Note: the PDK is modified. The flow below ran on IHP SG13G2 with a modified .lib file, in which the cells' delays, pin capacitances and power were randomly rescaled. The results are therefore not those of the original IHP SG13G2. The other PDK files (.lef, .gds, wire RC) are unchanged.

`config.mk`:
```
export PLATFORM = ihp-sg13g2
export DESIGN_NAME = scrambler_link_sequencer
export DESIGN_NICKNAME = d
export VERILOG_FILES = /design/src/rtl/scrambler_ctrl_pkg.sv /design/src/rtl/mod_counter.sv /design/src/rtl/scrambler_link_sequencer.sv
export SDC_FILE = /design/constraint.sdc
export NUM_CORES = 1
export LEC_CHECK = 0
export BUFFER_PORTS_ARGS = -buffer_cell sg13g2_buf_2
export CAP_MARGIN = 10
export CELL_PAD_IN_SITES_DETAIL_PLACEMENT = 2
export CELL_PAD_IN_SITES_GLOBAL_PLACEMENT = 2
export CORE_MARGIN = 20
export CORE_UTILIZATION = 30
export CTS_BUF_LIST = sg13g2_buf_2 sg13g2_buf_4 sg13g2_buf_8
export DETAILED_ROUTE_END_ITERATION = 8
export LIB_FILES = /design/modified/sg13g2_stdcell_typ_1p20V_25C.lib
export PLACE_DENSITY = 0.8
export SLEW_MARGIN = 20
export SYNTH_ARGS = -nofsm -noshare
export SYNTH_HDL_FRONTEND = slang
export SYNTH_SLANG_ARGS = --single-unit
```
`constraint.sdc`:
```
create_clock -name clk -period 0.9 [get_ports clk]
set_input_delay 0.045 -clock clk [delete_from_list [all_inputs] [get_ports clk]]
set_output_delay 0.045 -clock clk [all_outputs]
set_load 0.01 [all_outputs]
```
`src/rtl/scrambler_ctrl_pkg.sv`:
```
// rtl/scrambler_ctrl_pkg.sv - shared types and constants for the scrambler link sequencer
package scrambler_ctrl_pkg;

  localparam int DATA_W = 30;

  localparam logic [DATA_W-1:0] DEF_TRAIN_WORD = 30'h2AAAAAAA;
  localparam logic [DATA_W-1:0] DEF_SYNC_WORD  = 30'h3C0F0F0F;
  localparam logic [DATA_W-1:0] DEF_IDLE_WORD  = 30'h00000000;

  typedef enum logic [1:0] {
    RESEED = 2'd0,
    TRAIN  = 2'd1,
    RUN    = 2'd2
  } link_state_e;

endpackage

```
`src/rtl/mod_counter.sv`:
```
// rtl/mod_counter.sv - modulo-MOD counter with synchronous clear and terminal-count flag
module mod_counter #(
  parameter int MOD = 4,
  parameter int W   = $clog2(MOD)
) (
  input  logic         clk,
  input  logic         rst_n,
  input  logic         clear,
  input  logic         enable,
  output logic [W-1:0] count,
  output logic         last
);

  logic [W-1:0] r_count;

  assign count = r_count;
  assign last  = (r_count == W'(MOD - 1));

  // Wrap is an explicit compare so non-power-of-2 moduli roll over correctly
  always_ff @(posedge clk or negedge rst_n) begin
    if (!rst_n) begin
      r_count <= '0;
    end else if (clear) begin
      r_count <= '0;
    end else if (enable) begin
      r_count <= last ? '0 : r_count + 1'b1;
    end
  end

endmodule

```
`src/rtl/scrambler_link_sequencer.sv`:
```
// rtl/scrambler_link_sequencer.sv - reseed/train/run frame sequencer feeding one scrambler link
module scrambler_link_sequencer
  import scrambler_ctrl_pkg::*;
#(
  parameter int                TRAIN_FRAMES = 16,
  parameter int                SYNC_PERIOD  = 64,
  parameter logic [DATA_W-1:0] TRAIN_WORD   = DEF_TRAIN_WORD,
  parameter logic [DATA_W-1:0] SYNC_WORD    = DEF_SYNC_WORD,
  parameter logic [DATA_W-1:0] IDLE_WORD    = DEF_IDLE_WORD
) (
  input  logic              clk,
  input  logic              rst_n,
  input  logic [DATA_W-1:0] in_data,
  input  logic              in_valid,
  output logic              in_ready,
  input  logic              resync,
  output logic [DATA_W-1:0] out_data,
  output logic              out_scramble_en,
  output logic              scr_rst_n,
  output logic              link_up,
  output logic              sync_pulse
);

  localparam int TCW = $clog2(TRAIN_FRAMES + 1);
  localparam int SCW = $clog2(SYNC_PERIOD);

  link_state_e       r_state;
  link_state_e       w_next_state;
  logic              r_resync_d;
  logic              w_resync;
  logic              w_xfer;
  logic [TCW-1:0]    w_train_cnt;
  logic              w_train_last;
  logic [SCW-1:0]    w_slot_cnt;
  logic              w_slot_last;

  logic [DATA_W-1:0] r_out_data,  w_out_data;
  logic              r_out_en,    w_out_en;
  logic              r_scr_rst_n, w_scr_rst_n;
  logic              r_in_ready,  w_in_ready;
  logic              r_link_up,   w_link_up;
  logic              r_sync,      w_sync;

  assign w_resync = resync & ~r_resync_d;
  assign w_xfer   = in_valid & r_in_ready;

  mod_counter #(.MOD(TRAIN_FRAMES), .W(TCW)) u_train_cnt (
    .clk    (clk),
    .rst_n  (rst_n),
    .clear  (w_resync | (r_state != TRAIN) | w_train_last),
    .enable (1'b1),
    .count  (w_train_cnt),
    .last   (w_train_last)
  );

  // Slot counter steps 0->1 on the last training frame so the first RUN output is slot 1
  mod_counter #(.MOD(SYNC_PERIOD), .W(SCW)) u_slot_cnt (
    .clk    (clk),
    .rst_n  (rst_n),
    .clear  (w_resync | (r_state == RESEED) | ((r_state == TRAIN) & ~w_train_last)),
    .enable (1'b1),
    .count  (w_slot_cnt),
    .last   (w_slot_last)
  );

  always_ff @(posedge clk or negedge rst_n) begin
    if (!rst_n) begin
      r_state    <= RESEED;
      r_resync_d <= 1'b0;
    end else begin
      r_state    <= w_next_state;
      r_resync_d <= resync;
    end
  end

  always_comb begin
    w_next_state = r_state;
    case (r_state)
      RESEED:  w_next_state = TRAIN;
      TRAIN:   if (w_train_last) w_next_state = RUN;
      RUN:     w_next_state = RUN;
      default: w_next_state = RESEED;
    endcase
    if (w_resync) w_next_state = RESEED;
  end

  // Computes the next cycle's outputs; in_ready looks one further slot ahead
  always_comb begin
    w_out_data  = '0;
    w_out_en    = 1'b0;
    w_scr_rst_n = 1'b1;
    w_in_ready  = 1'b0;
    w_link_up   = 1'b0;
    w_sync      = 1'b0;
    case (w_next_state)
      RESEED: w_scr_rst_n = 1'b0;
      TRAIN: begin
        w_out_data = TRAIN_WORD;
        w_in_ready = (r_state == TRAIN) ? (int'(w_train_cnt) + 2 == TRAIN_FRAMES)
                                        : (TRAIN_FRAMES == 1);
      end
      RUN: begin
        w_link_up  = 1'b1;
        w_in_ready = (r_state == RUN) ? (int'(w_slot_cnt) + 2 != SYNC_PERIOD)
                                      : (SYNC_PERIOD != 2);
        if ((r_state == RUN) && w_slot_last) begin
          w_out_data = SYNC_WORD;
          w_sync     = 1'b1;
        end else begin
          w_out_en   = 1'b1;
          w_out_data = w_xfer ? in_data : IDLE_WORD;
        end
      end
      default: w_scr_rst_n = 1'b0;
    endcase
  end

  always_ff @(posedge clk or negedge rst_n) begin
    if (!rst_n) begin
      r_out_data  <= '0;
      r_out_en    <= 1'b0;
      r_scr_rst_n <= 1'b0;
      r_in_ready  <= 1'b0;
      r_link_up   <= 1'b0;
      r_sync      <= 1'b0;
    end else begin
      r_out_data  <= w_out_data;
      r_out_en    <= w_out_en;
      r_scr_rst_n <= w_scr_rst_n;
      r_in_ready  <= w_in_ready;
      r_link_up   <= w_link_up;
      r_sync      <= w_sync;
    end
  end

  assign out_data        = r_out_data;
  assign out_scramble_en = r_out_en;
  assign scr_rst_n       = r_scr_rst_n;
  assign in_ready        = r_in_ready;
  assign link_up         = r_link_up;
  assign sync_pulse      = r_sync;

endmodule
```
`ihp-sg13g2_excerpts/config.mk`:
```
# Excerpt of ihp-sg13g2/config.mk
# The design's config.mk overrides what is set with ?=.
export DONT_USE_CELLS += \
sg13g2_lgcp_1 \
sg13g2_sighold \
sg13g2_slgcp_1 \
sg13g2_dfrbp_2
export IO_PLACER_V ?= Metal2
export IO_PLACER_H ?= Metal3
export MIN_ROUTING_LAYER    ?= Metal2
export MAX_ROUTING_LAYER    ?= Metal5
```
`ihp-sg13g2_excerpts/tech.lef`:
```
# Excerpt of ihp-sg13g2/lef/sg13g2_tech.lef
LAYER Metal1
  TYPE ROUTING ;
  DIRECTION HORIZONTAL ;
  PITCH 0.42 ;
  WIDTH 0.16 ;
END Metal1
LAYER Metal2
  TYPE ROUTING ;
  DIRECTION VERTICAL ;
  PITCH 0.48 ;
  WIDTH 0.20 ;
END Metal2
LAYER Metal3
  TYPE ROUTING ;
  DIRECTION HORIZONTAL ;
  PITCH 0.42 ;
  WIDTH 0.20 ;
END Metal3
LAYER Metal4
  TYPE ROUTING ;
  DIRECTION VERTICAL ;
  PITCH 0.48 ;
  WIDTH 0.20 ;
END Metal4
LAYER Metal5
  TYPE ROUTING ;
  DIRECTION HORIZONTAL ;
  PITCH 0.42 ;
  WIDTH 0.20 ;
END Metal5
# Excerpt of ihp-sg13g2/lef/sg13g2_stdcell.lef
SITE CoreSite
  CLASS CORE ;
  SIZE 0.48 BY 3.78 ;
END CoreSite
```
`ihp-sg13g2_excerpts/setRC.tcl`:
```
# Excerpt of ihp-sg13g2/setRC.tcl
# kohm/um and pF/um, for estimates until the routed wires are extracted.
set_layer_rc -layer Metal2 -resistance 2.53519E-03 -capacitance 1.69121E-04
set_layer_rc -layer Metal3 -resistance 1.54329E-03 -capacitance 1.82832E-04
set_layer_rc -layer Metal4 -resistance 6.31424E-04 -capacitance 1.66454E-04
set_layer_rc -layer Metal5 -resistance 6.84051E-04 -capacitance 8.57431E-05
set_wire_rc -signal -resistance 2.07259E-03 -capacitance 1.73072E-04
set_wire_rc -clock -resistance 2.48603E-03 -capacitance 1.44812E-04
```
`ihp-sg13g2_excerpts/modified/cells.lib`:
```
/* modified .lib (not the original values) */
/* Excerpt of the modified library that the flow read. It holds, for a selection of cell families,
   the type with the most total area after synthesis (run 1). It also covers part of the worst setup
   path after synthesis (run 1). Delay tables are given for some arcs of that path, cut to the rows
   and columns near its slews and loads. Where several tables fit an arc's edges, the slowest sets
   its delay; tables that set no delay on this path are left out. The other tables are samples, cut
   to their first index points. Other cells, attributes and tables are omitted. */
/* /design/modified/sg13g2_stdcell_typ_1p20V_25C.lib (modified) */
library (sg13g2_stdcell_typ_1p20V_25C) {
  delay_model : table_lookup;
  capacitive_load_unit (1,pf);
  leakage_power_unit : "1pW";
  time_unit : "1ns";
  voltage_unit : "1V";
  nom_voltage : 1.2;
  power_lut_template (POWER_7x7ds1) {
    variable_1 : input_transition_time;
    variable_2 : total_output_net_capacitance;
  }
  lu_table_template (TIMING_DELAY_7x7ds1) {
    variable_1 : input_net_transition;
    variable_2 : total_output_net_capacitance;
  }
  power_lut_template (passive_POWER_7x1ds1) {
    variable_1 : input_transition_time;
  }
  cell (sg13g2_a21o_1) {
    area : 12.7008;
    pin (X) {
      direction : "output";
      function : "((A1*A2)+B1)";
      timing () {
        related_pin : "A2";
        timing_sense : positive_unate;
        timing_type : combinational;
        when : "!B1";
        cell_fall (TIMING_DELAY_7x7ds1) {
          index_1 ("0.0186, 0.0966");
          index_2 ("0.001, 0.0234, 0.039");
          values ( \
            "0.0703871, 0.115523, 0.140849", \
            "0.0922628, 0.137859, 0.163142" \
          );
        }
      }
    }
    pin (A1) {
      direction : "input";
      capacitance : 0.00301651;
      rise_capacitance : 0.00300808;
      fall_capacitance : 0.00302496;
    }
    pin (A2) {
      direction : "input";
      capacitance : 0.00311615;
      rise_capacitance : 0.00316504;
      fall_capacitance : 0.00306724;
    }
    pin (B1) {
      direction : "input";
      capacitance : 0.00292111;
      rise_capacitance : 0.00299252;
      fall_capacitance : 0.00284971;
    }
  }
  cell (sg13g2_a21oi_1) {
    area : 9.072;
    cell_leakage_power : 72.1205;
    pin (Y) {
      direction : "output";
      function : "!((A1*A2)+B1)";
      internal_power () {
        related_pin : "B1";
        rise_power (POWER_7x7ds1) {
          index_1 ("0.0186, 0.0966, 0.174");
          index_2 ("0.001, 0.0234");
          values ( \
            "0.00339536, 0.00407281", \
            "0.00330536, 0.00369602", \
            "0.00353852, 0.00358012" \
          );
        }
      }
    }
    pin (A1) {
      direction : "input";
      capacitance : 0.00334545;
      rise_capacitance : 0.00331437;
      fall_capacitance : 0.00337653;
    }
    pin (A2) {
      direction : "input";
      capacitance : 0.00338493;
      rise_capacitance : 0.00343636;
      fall_capacitance : 0.00333351;
    }
    pin (B1) {
      direction : "input";
      capacitance : 0.0031949;
      rise_capacitance : 0.00327317;
      fall_capacitance : 0.00311665;
    }
  }
  cell (sg13g2_and2_1) {
    area : 9.072;
    cell_leakage_power : 134.858;
    pin (X) {
      direction : "output";
      function : "(A*B)";
    }
    pin (A) {
      direction : "input";
      capacitance : 0.00223745;
      rise_capacitance : 0.00223905;
      fall_capacitance : 0.00223585;
    }
    pin (B) {
      direction : "input";
      capacitance : 0.00223179;
      rise_capacitance : 0.00227876;
      fall_capacitance : 0.00218481;
    }
  }
  cell (sg13g2_and4_1) {
    area : 14.5152;
    pin (X) {
      direction : "output";
      function : "(A*B*C*D)";
      timing () {
        related_pin : "C";
        timing_sense : positive_unate;
        timing_type : combinational;
        cell_fall (TIMING_DELAY_7x7ds1) {
          index_1 ("0.0186, 0.0966");
          index_2 ("0.001, 0.0234, 0.039");
          values ( \
            "0.0489013, 0.0881713, 0.111759", \
            "0.0748531, 0.114639, 0.138313" \
          );
        }
      }
    }
    pin (A) {
      direction : "input";
      capacitance : 0.0020854;
      rise_capacitance : 0.00207363;
      fall_capacitance : 0.00209716;
    }
    pin (B) {
      direction : "input";
      capacitance : 0.0021963;
      rise_capacitance : 0.00222663;
      fall_capacitance : 0.00216595;
    }
    pin (C) {
      direction : "input";
      capacitance : 0.00219225;
      rise_capacitance : 0.00223077;
      fall_capacitance : 0.00215372;
    }
    pin (D) {
      direction : "input";
      capacitance : 0.00219925;
      rise_capacitance : 0.00224609;
      fall_capacitance : 0.00215241;
    }
  }
  cell (sg13g2_buf_16) {
    area : 45.36;
    cell_leakage_power : 955.919;
    pin (X) {
      direction : "output";
      function : "A";
    }
    pin (A) {
      direction : "input";
      capacitance : 0.0151744;
      rise_capacitance : 0.0154289;
      fall_capacitance : 0.01492;
    }
  }
  cell (sg13g2_buf_8) {
    area : 23.5872;
    pin (X) {
      direction : "output";
      function : "A";
      timing () {
        related_pin : "A";
        timing_sense : positive_unate;
        timing_type : combinational;
        cell_fall (TIMING_DELAY_7x7ds1) {
          index_1 ("0.0186, 0.0966, 0.174");
          index_2 ("0.001, 0.1872");
          values ( \
            "0.0586279, 0.119583", \
            "0.0931841, 0.155264", \
            "0.116191, 0.180284" \
          );
        }
      }
    }
    pin (A) {
      direction : "input";
      capacitance : 0.00762354;
      rise_capacitance : 0.00775088;
      fall_capacitance : 0.00749622;
    }
  }
  cell (sg13g2_dfrbpq_1) {
    area : 48.9888;
    cell_leakage_power : 592.199;
    pin (Q) {
      direction : "output";
      function : "IQ";
      timing () {
        related_pin : "CLK";
        timing_sense : non_unate;
        timing_type : rising_edge;
        cell_rise (TIMING_DELAY_7x7ds1) {
          index_1 ("0.0186, 0.0966");
          index_2 ("0.0234, 0.039");
          values ( \
            "0.148443, 0.177464", \
            "0.174, 0.2031" \
          );
        }
      }
    }
    pin (CLK) {
      direction : "input";
      capacitance : 0.0026312;
      rise_capacitance : 0.00282088;
      fall_capacitance : 0.00240989;
      internal_power () {
        rise_power (passive_POWER_7x1ds1) {
          index_1 ("0.0186, 0.0966");
          values ( \
            "0.0140294, 0.0135388" \
          );
        }
      }
    }
    pin (D) {
      direction : "input";
      capacitance : 0.00134864;
      rise_capacitance : 0.00133905;
      fall_capacitance : 0.00135823;
    }
    pin (RESET_B) {
      direction : "input";
      capacitance : 0.00483233;
      rise_capacitance : 0.00484176;
      fall_capacitance : 0.00482446;
    }
    ff (IQ,IQN) {
      clear : "RESET_B'";
      clocked_on : "CLK";
      next_state : "D";
    }
  }
  cell (sg13g2_inv_1) {
    area : 5.4432;
    cell_leakage_power : 42.2121;
    pin (Y) {
      direction : "output";
      function : "!(A)";
      timing () {
        related_pin : "A";
        timing_sense : negative_unate;
        timing_type : combinational;
        cell_rise (TIMING_DELAY_7x7ds1) {
          index_1 ("0.0186, 0.0966, 0.174");
          index_2 ("0.001, 0.0234, 0.039");
          values ( \
            "0.0137783, 0.0568809, 0.0858518", \
            "0.0266884, 0.0853439, 0.115469", \
            "0.0331377, 0.10789, 0.141529" \
          );
        }
      }
    }
    pin (A) {
      direction : "input";
      capacitance : 0.00275275;
      rise_capacitance : 0.00280243;
      fall_capacitance : 0.00270308;
    }
  }
  cell (sg13g2_nand2_1) {
    area : 7.2576;
    cell_leakage_power : 72.3086;
    pin (Y) {
      direction : "output";
      function : "!(A*B)";
    }
    pin (A) {
      direction : "input";
      capacitance : 0.0031168;
      rise_capacitance : 0.00316185;
      fall_capacitance : 0.00307176;
    }
    pin (B) {
      direction : "input";
      capacitance : 0.00321637;
      rise_capacitance : 0.00334371;
      fall_capacitance : 0.00308902;
    }
  }
  cell (sg13g2_nand2b_2) {
    area : 14.5152;
    pin (Y) {
      direction : "output";
      function : "!(!A_N*B)";
      timing () {
        related_pin : "B";
        timing_sense : negative_unate;
        timing_type : combinational;
        cell_fall (TIMING_DELAY_7x7ds1) {
          index_1 ("0.0186, 0.0966");
          index_2 ("0.001, 0.0468");
          values ( \
            "0.0219972, 0.103277", \
            "0.0388387, 0.136301" \
          );
        }
      }
    }
    pin (A_N) {
      direction : "input";
      capacitance : 0.00237565;
      rise_capacitance : 0.00241066;
      fall_capacitance : 0.00234066;
    }
    pin (B) {
      direction : "input";
      capacitance : 0.00606491;
      rise_capacitance : 0.00616505;
      fall_capacitance : 0.00596478;
    }
  }
  cell (sg13g2_nor2_1) {
    area : 7.2576;
    cell_leakage_power : 47.2664;
    pin (Y) {
      direction : "output";
      function : "!(A+B)";
      timing () {
        related_pin : "A";
        timing_sense : negative_unate;
        timing_type : combinational;
        cell_rise (TIMING_DELAY_7x7ds1) {
          index_1 ("0.0186, 0.0966");
          index_2 ("0.001, 0.0234, 0.039");
          values ( \
            "0.0255882, 0.105479, 0.160245", \
            "0.0400225, 0.124464, 0.179414" \
          );
        }
      }
      internal_power () {
        related_pin : "B";
        rise_power (POWER_7x7ds1) {
          index_1 ("0.0186, 0.0966");
          index_2 ("0.001, 0.0234, 0.039");
          values ( \
            "0.00244761, 0.00290542, 0.00290816", \
            "0.00235621, 0.00262787, 0.00266679" \
          );
        }
      }
    }
    pin (A) {
      direction : "input";
      capacitance : 0.00328393;
      rise_capacitance : 0.00325315;
      fall_capacitance : 0.00331471;
    }
    pin (B) {
      direction : "input";
      capacitance : 0.00315258;
      rise_capacitance : 0.00323219;
      fall_capacitance : 0.00307297;
    }
  }
  cell (sg13g2_o21ai_1) {
    area : 9.072;
    cell_leakage_power : 136.771;
    pin (Y) {
      direction : "output";
      function : "!((A1+A2)*B1)";
      timing () {
        related_pin : "A1";
        timing_sense : negative_unate;
        timing_type : combinational;
        cell_rise (TIMING_DELAY_7x7ds1) {
          index_1 ("0.0186, 0.0966");
          index_2 ("0.001, 0.0234, 0.039");
          values ( \
            "0.0407733, 0.136412, 0.2019", \
            "0.0581625, 0.15618, 0.22184" \
          );
        }
      }
    }
    pin (A1) {
      direction : "input";
      capacitance : 0.00306811;
      rise_capacitance : 0.0031524;
      fall_capacitance : 0.00298382;
    }
    pin (A2) {
      direction : "input";
      capacitance : 0.00303995;
      rise_capacitance : 0.00321006;
      fall_capacitance : 0.00286983;
    }
    pin (B1) {
      direction : "input";
      capacitance : 0.00292076;
      rise_capacitance : 0.00300265;
      fall_capacitance : 0.00283887;
    }
  }
  cell (sg13g2_or4_1) {
    area : 14.5152;
    cell_leakage_power : 103.01;
    pin (X) {
      direction : "output";
      function : "(A+B+C+D)";
      timing () {
        related_pin : "A";
        timing_sense : positive_unate;
        timing_type : combinational;
        cell_fall (TIMING_DELAY_7x7ds1) {
          index_1 ("0.0186, 0.0966");
          index_2 ("0.001, 0.0234");
          values ( \
            "0.160239, 0.235031", \
            "0.182759, 0.257532" \
          );
        }
      }
    }
    pin (A) {
      direction : "input";
      capacitance : 0.00219967;
      rise_capacitance : 0.00221087;
      fall_capacitance : 0.00218848;
    }
    pin (B) {
      direction : "input";
      capacitance : 0.00212258;
      rise_capacitance : 0.00215241;
      fall_capacitance : 0.00209275;
    }
    pin (C) {
      direction : "input";
      capacitance : 0.00209473;
      rise_capacitance : 0.00213806;
      fall_capacitance : 0.00205141;
    }
    pin (D) {
      direction : "input";
      capacitance : 0.00202495;
      rise_capacitance : 0.00211358;
      fall_capacitance : 0.00193631;
    }
  }
  cell (sg13g2_xor2_1) {
    area : 14.5152;
    cell_leakage_power : 144.157;
    pin (X) {
      direction : "output";
      function : "(A^B)";
      timing () {
        related_pin : "A";
        timing_sense : non_unate;
        timing_type : combinational;
        cell_rise (TIMING_DELAY_7x7ds1) {
          index_1 ("0.0186, 0.0966");
          index_2 ("0.001, 0.0234, 0.039");
          values ( \
            "0.0340612, 0.110587, 0.162999", \
            "0.050657, 0.129785, 0.182368" \
          );
        }
      }
    }
    pin (A) {
      direction : "input";
      capacitance : 0.00563036;
      rise_capacitance : 0.00569738;
      fall_capacitance : 0.00556334;
    }
    pin (B) {
      direction : "input";
      capacitance : 0.0050329;
      rise_capacitance : 0.00511243;
      fall_capacitance : 0.00495336;
    }
  }
}
```
# results with the modified .lib
# Use of the excerpt's cells after synthesis (run 1)
[synth_cell_usage]
columns = ["lib_cell", "n", "area_um2"]
rows = [
  ["dfrbpq_1", 48, 2351.5],
  ["nor2_1", 22, 159.7],
  ["a21oi_1", 17, 154.2],
  ["buf_16", 2, 90.7],
  ["o21ai_1", 10, 90.7],
  ["a21o_1", 7, 88.9],
  ["and2_1", 9, 81.6],
  ["xor2_1", 5, 72.6],
  ["buf_8", 2, 47.2],
  ["nand2_1", 6, 43.5],
  ["inv_1", 6, 32.7],
  ["nand2b_2", 2, 29.0],
  ["and4_1", 1, 14.5],
  ["or4_1", 1, 14.5],
  ["types not in the excerpt (11)", 21, 232.2],
  ["total", 159, 3503.6],
]

# Worst setup path after synthesis (run 1), arc by arc
# No wires, ideal clock.
[synth_path_start]
path_type = "register to register"
launch_clk_at_ns = 0.0000
[synth_arcs]
columns = ["lib_cell", "arc", "edges", "in_slew_ns", "load_cap_pF", "cell_delay_ns", "t_out_ns"]
rows = [
  ["dfrbpq_1", "CLK -> Q", "rise -> rise", 0.0000, 0.0309, 0.1563, 0.1563],
  ["nand2b_2", "B -> Y", "rise -> fall", 0.0892, 0.0117, 0.0597, 0.2160],
  ["or4_1", "A -> X", "fall -> fall", 0.0471, 0.0052, 0.1826, 0.3986],
  ["and4_1", "C -> X", "fall -> fall", 0.0423, 0.0075, 0.0682, 0.4668],
  ["buf_8", "A -> X", "fall -> fall", 0.0250, 0.0272, 0.0700, 0.5368],
  ["buf_16", "A -> X", "fall -> fall", 0.0241, 0.0245, 0.0650, 0.6019],
  ["a21o_1", "A2 -> X", "fall -> fall", 0.0193, 0.0014, 0.0713, 0.6732],
]
[synth_path_end]
arrival_time_ns = 0.6732
required_time_ns = 0.8220
path_slack_ns = 0.1488

# results with the modified .lib
==> results_dict.tcl, run 1 <==
set metrics [dict create \
    status "finished, final reports clean" \
    finClkSkew_ns 0.00311 \
    hold_path.class "in -> async" \
    via_count 1527 \
    end_kind "register" \
    wirelength_metal2_um 5070 \
    ys_ff_latch 48 \
    path_clk_slew_ns 0.04 \
    required_ns 1.03 \
    hpwlAfterDp_um 6270 \
    cp-start-kind "primary input" \
    viasPerCell 5.45 \
    powerDensity_nw_per_um2 1000 \
    swShare_pct 11.4 \
    worst_slew_pin_slew_ns 0.219 \
    finalCoreUtilization_pct 43.5 \
    setup_violations 0 \
    gp_congestion 0.514 \
    relSlewSlack_pct 91.3 \
    wirelength_um 8410 \
    placement.io_buffers 68 \
    fin_ws_ns 0.0303 \
    h-tree-depth 3 \
    cts_root_buf "buf_4" \
    hold_viol_final 0 \
    yosysWarnings 1 \
    comb_power_share_pct 6.0 \
    antenna_found_initial 0 \
    fmaxAchievable_ghz 1.15 \
    seqPwrFrac_pct 77.2 \
    vdd_drop_max_mv 8.49 \
    synthTopCellsByArea "dfrbpq_1, nor2_1, a21oi_1" \
    crit_type "in -> reg" \
    nNetsFinal 316 \
    syn_avg_cell_area_um2 22.0 \
    wl_metal4_um 61 \
    timing.final.crit_share_pct 96.6 \
    wl_per_cell_um 30.0 \
    register_area_um2 2350 \
    grt_overflow 0 \
    clkLatencyLatePin_ns 0.20 \
    cts_sinks 48 \
    synth_cells 159 \
    p_switching_uw 545 \
    multiInputGateArea_um2 965 \
    fp.dieH_um 148 \
    leakagePower_uw 0.386 \
    drc 0 \
    antenna_left 0 \
    tap_cells 0 \
    ys_seq_area_share_pct 67.1 \
    area_growth_pct 36.3 \
    drv_fanout 0 \
    grt_pass1_wl_um 12500 \
    firstDrtPassIters 4 \
    p_int_uw 4240 \
    cts_made_buffers 9 \
    place_ws_ns 0.0303 \
    die_x_um 148 \
    drv_slew 0 \
    syn_area_um2 3500 \
    ios 69 \
    dieArea_um2 21900 \
    grt_pass1_vias 1752 \
    yosysTopAreaCell "dfrbpq_1" \
    netlist-cell-type-count 25 \
    pwr-share-clk_pct 16.8 \
    start_util_pct 31.9 \
    grt_start_max_net_pins 9 \
    period_needed_ns 0.870 \
    synth.net_count 193 \
    core-area_um2 11000 \
    n_antenna_cell 0 \
    drive_gt1_share_pct 31.4 \
    tritoncts "built" \
    synth_top_area_share_pct 67.1 \
    drtIter0Drc 64 \
    yosysMostFrequentCell "dfrbpq_1" \
    crit_arrival_ns 1.00 \
    dr_wl_metal3_um 3280 \
    fillers 685 \
    max-clock-path-buffers 2 \
    synth_ff_type "dfrbpq_1" \
    grt_use_total_pct 5.26 \
    drv_cap 0 \
    crit_fanout 8 \
    rows 27 \
    synth_common_cells "dfrbpq_1, nor2_1, a21oi_1" \
]
-- sequential cells by signal (all words and copies together), names as in the netlist --
name,cells
sync_pulse,1
link_up,1
scr_rst_n,1
r_state,1
out_scramble_en,1
r_resync_d,1
out_data,30
u_train_cnt.count,5
in_ready,1
u_slot_cnt.count,6
-- kinds of logic (layout without fill, tap and decap cells) --
kind of cell / Yosys count / after routing / share of synthesized area (%)
AND/OR/NAND/NOR: 56 / 56 / 14.6
AO/OA/AOI/OAI: 35 / 35 / 9.94
buffers and inverters: 13 / 134 / 5.49
XOR/XNOR: 7 / 7 / 2.90
flip-flops: 48 / 48 / 67.1
-- metrics by stage --
stage	TNS [ns]	instance area, um2	cells	hold WS (ns)	total power (uW)
floorplan	0	3500	159	0.0666	3800
global placement	0	4120	239	0.144	3930
detailed placement	0	4120	239	0.144	3930
CTS	0	4760	279	0.0276	4820
global route	-0.00435	4780	280	0.0264	4920
finish	0	4780	280	0.0286	4790
-- layer usage --
| metal | global-route usage, % | up-vias | part of all wire (%) |
|---|---|---|---|
| Metal5 | 0 | - | 0 |
| Metal3 | 7.27 | 14 | 39 |
| Metal4 | 0 | 0 | 0.73 |
| Metal2 | 14.7 | 698 | 60 |
| Metal1 | - | 815 | - |
-- final timing paths --
check                                               start                              to  slack (ns)  cells past startpoint
min                                                 rst_n       out_scramble_en$_DFF_PN0_        0.03                      1
max reg2reg                u_train_cnt.count[1]$_DFF_PN0_          out_data[19]$_DFF_PN0_        0.05                      6
max                                                resync          out_data[25]$_DFF_PN0_        0.03                      6
min in group clk                                 in_valid          out_data[14]$_DFF_PN0_        0.14                      4
max in group asynchronous                           rst_n          out_data[17]$_DFF_PN0_        0.54                      3
min reg2reg                u_train_cnt.count[4]$_DFF_PN0_  u_train_cnt.count[4]$_DFF_PN0_        0.20                      1
-- layout by cell type, fill, tap and decap left out, types with 3 or more instances in the layout --
master,instances
buf_2,70
dfrbpq_1,48
dlygate4sd3_1,31
nor2_1,22
a21oi_1,17
buf_1,16
o21ai_1,10
buf_4,10
and2_1,9
a21o_1,7
inv_1,6
nand2_1,5
xor2_1,5
nand4_1,3
nand2b_1,3
-- critical path: stages --
cell,delay [ns]
dlygate4sd3_1,0.33
buf_2,0.08
a221oi_1,0.16
and4_2,0.19
buf_4,0.12
a21o_1,0.08
-- repair_timing --
| action | CTS | global route |
|---|---|---|
| gates resized for setup | 0 | 4 |
| endpoints found under the hold margin | 31 | 0 |
| hold buffers | 31 | 0 |
| setup buffers | 0 | 1 |
| setup endpoints to repair | 0 | 17 |
-- power groups by stage --
stage          logic [uW]  clock network [uW]  registers (uW)
3_3_place_gp          194                   0            3730
2_1_floorplan        54.7                   0            3740
5_1_grt               309                 910            3700
6_report              286                 807            3700
3_5_place_dp          199                   0            3740
4_1_cts               287                 841            3690
-- final cells by class --
type / count / share of cell area, %
Clock buffer: 9 / 2.74
Multi-Input combinational cell: 98 / 20.2
Timing Repair Buffer: 119 / 27.1
Sequential cell: 48 / 49.2
Inverter: 6 / 0.684
Power figures use the tool's default switching activity.
==> run 2: changes to the inputs <==
--- a/config.mk
+++ b/config.mk
@@ -14,8 +14,7 @@
 export CTS_BUF_LIST = sg13g2_buf_2 sg13g2_buf_4 sg13g2_buf_8
 export DETAILED_ROUTE_END_ITERATION = 8
 export LIB_FILES = /design/modified/sg13g2_stdcell_typ_1p20V_25C.lib
-export PLACE_DENSITY = 0.8
-export SLEW_MARGIN = 20
+export PLACE_DENSITY_LB_ADDON = 0.1
 export SYNTH_ARGS = -nofsm -noshare
 export SYNTH_HDL_FRONTEND = slang
 export SYNTH_SLANG_ARGS = --single-unit
==> constraint.sdc (replaced) <==
create_clock -name clk -period 0.89 [get_ports clk]
set_input_delay 0.0445 -clock clk [delete_from_list [all_inputs] [get_ports clk]]
set_output_delay 0.0445 -clock clk [all_outputs]
set_load 0.01 [all_outputs]
# results with the modified .lib
==> results_dict.tcl, run 2 (synthesis gave the netlist of run 1 again) <==
set metrics [dict create \
    status "finished, final reports clean" \
    path_clk_slew_ns 0.04 \
    hold_viol_final 0 \
    placement.io_buffers 68 \
    drive_gt1_share_pct 31.9 \
    crit_arrival_ns 0.98 \
    hold_path.class "in -> async" \
    end_kind "register" \
    cts_root_buf "buf_4" \
    core-area_um2 11000 \
    powerDensity_nw_per_um2 1010 \
    vdd_drop_max_mv 6.59 \
    fp.dieH_um 148 \
    largest_reg_flops 30 \
    finish.instance_area_um2 4790 \
    wl_per_cell_um 29.0 \
    finClkSkew_ns 0.00611 \
    via_count 1475 \
    drtIter0Drc 46 \
    grt_start_max_net_pins 9 \
    nNetsFinal 315 \
    grt_setup_unrepaired "false" \
    grt_use_total_pct 5.14 \
    drv_fanout 0 \
    tap_cells 0 \
    area_growth_pct 36.7 \
    grt_pass1_vias 1667 \
    die_x_um 148 \
    dpl-instance-area_um2 4150 \
    fin_setup_tns_ns 0 \
    finalCoreUtilization_pct 43.6 \
    cp-start-kind "primary input" \
    timing.final.crit_share_pct 95.4 \
    worst_slew_pin_slew_ns 0.244 \
    n_antenna_cell 0 \
    setup_violations 0 \
    period_needed_ns 0.849 \
    reg2regPathDepth 5 \
    crit_type "in -> reg" \
    max-clock-path-buffers 2 \
    cts_sinks 48 \
    relSlewSlack_pct 90.3 \
    start_util_pct 31.9 \
    wirelength_um 8100 \
    viasPerCell 5.29 \
    tritoncts "built" \
    mostFrequentLayoutCell "buf_2" \
    firstDrtPassIters 4 \
    dr_wl_metal3_um 3430 \
    fmaxAchievable_ghz 1.18 \
    antenna_found_initial 0 \
    layout_common_cells "buf_2, dfrbpq_1, dlygate4sd3_1" \
    instances_no_fill 279 \
    gp_congestion 0.546 \
    grt_pass1_wl_um 12100 \
    leakagePower_uw 0.386 \
    ios 69 \
    required_ns 1.02 \
    drc 0 \
    ctsResizeCount 0 \
    antenna_left 0 \
    clkLatencyLatePin_ns 0.21 \
    rows 27 \
    dpl.cell_count 239 \
    crit_fanout 8 \
    register_area_um2 2350 \
    cts_made_buffers 9 \
    multiInputGateArea_um2 960 \
    wl_metal4_um 4 \
    drv_cap 0 \
    hpwlAfterDp_um 6340 \
    wirelength_metal2_um 4670 \
    drv_slew 0 \
    dieArea_um2 21900 \
    fillers 685 \
    h-tree-depth 3 \
    grt_overflow 0 \
]
-- run 2: through the flow --
| step | hold WS, ns | setup WS (ns) | total power (uW) |
|---|---|---|---|
| final | 0.0249 | 0.0407 | 4840 |
| after floorplan | 0.0661 | 0.139 | 3840 |
| after global routing | 0.0145 | 0.00827 | 4970 |
| after global placement | 0.134 | 0.108 | 3970 |
| after CTS | 0.0169 | 0.0268 | 4890 |
| after detailed placement | 0.138 | 0.0712 | 3980 |
-- run 2: power breakdown --
group	total, uW	switching, uW	internal (uW)
clock network	814	416	398
logic	288	105	183
registers	3740	27.5	3710
total	4840	548	4290
-- run 2: layout make-up --
| cell class | count | area share [%] |
|---|---|---|
| Sequential cell | 48 | 49.1 |
| Timing Repair Buffer | 118 | 27.4 |
| Multi-Input combinational cell | 98 | 20.0 |
| Clock buffer | 9 | 2.73 |
| Inverter | 6 | 0.682 |
-- run 2: per-layer routing --
layer	up-vias	share of wire, %	global-route usage [%]
Metal1	814	-	-
Metal2	657	58	14.1
Metal5	-	0	0
Metal3	4	42	7.35
Metal4	0	0.049	0
-- run 2: critical path, cell delays in order --
cell           delay [ns]
dlygate4sd3_1        0.34
buf_2                0.08
a221oi_1             0.13
and4_1               0.20
buf_2                0.13
and2_1               0.06
-- run 2: path summary, 6_finish.rpt --
kind / slack, ns / to / start
setup / recovery: 0.04 / out_data[20]$_DFF_PN0_ / resync
hold / removal: 0.02 / out_data[22]$_DFF_PN0_ / rst_n
setup reg to reg: 0.08 / out_data[20]$_DFF_PN0_ / r_state[0]$_DFF_PN0_
hold reg to reg: 0.21 / u_slot_cnt.count[5]$_DFF_PN0_ / u_slot_cnt.count[5]$_DFF_PN0_
max in group asynchronous: 0.54 / out_data[9]$_DFF_PN0_ / rst_n
min in group clk: 0.10 / out_data[19]$_DFF_PN0_ / in_valid
-- run 2: what timing repair did --
action	CTS	global route
setup buffers	0	0
hold endpoints to repair	31	0
hold buffers	31	0
endpoints found under the setup margin	0	0
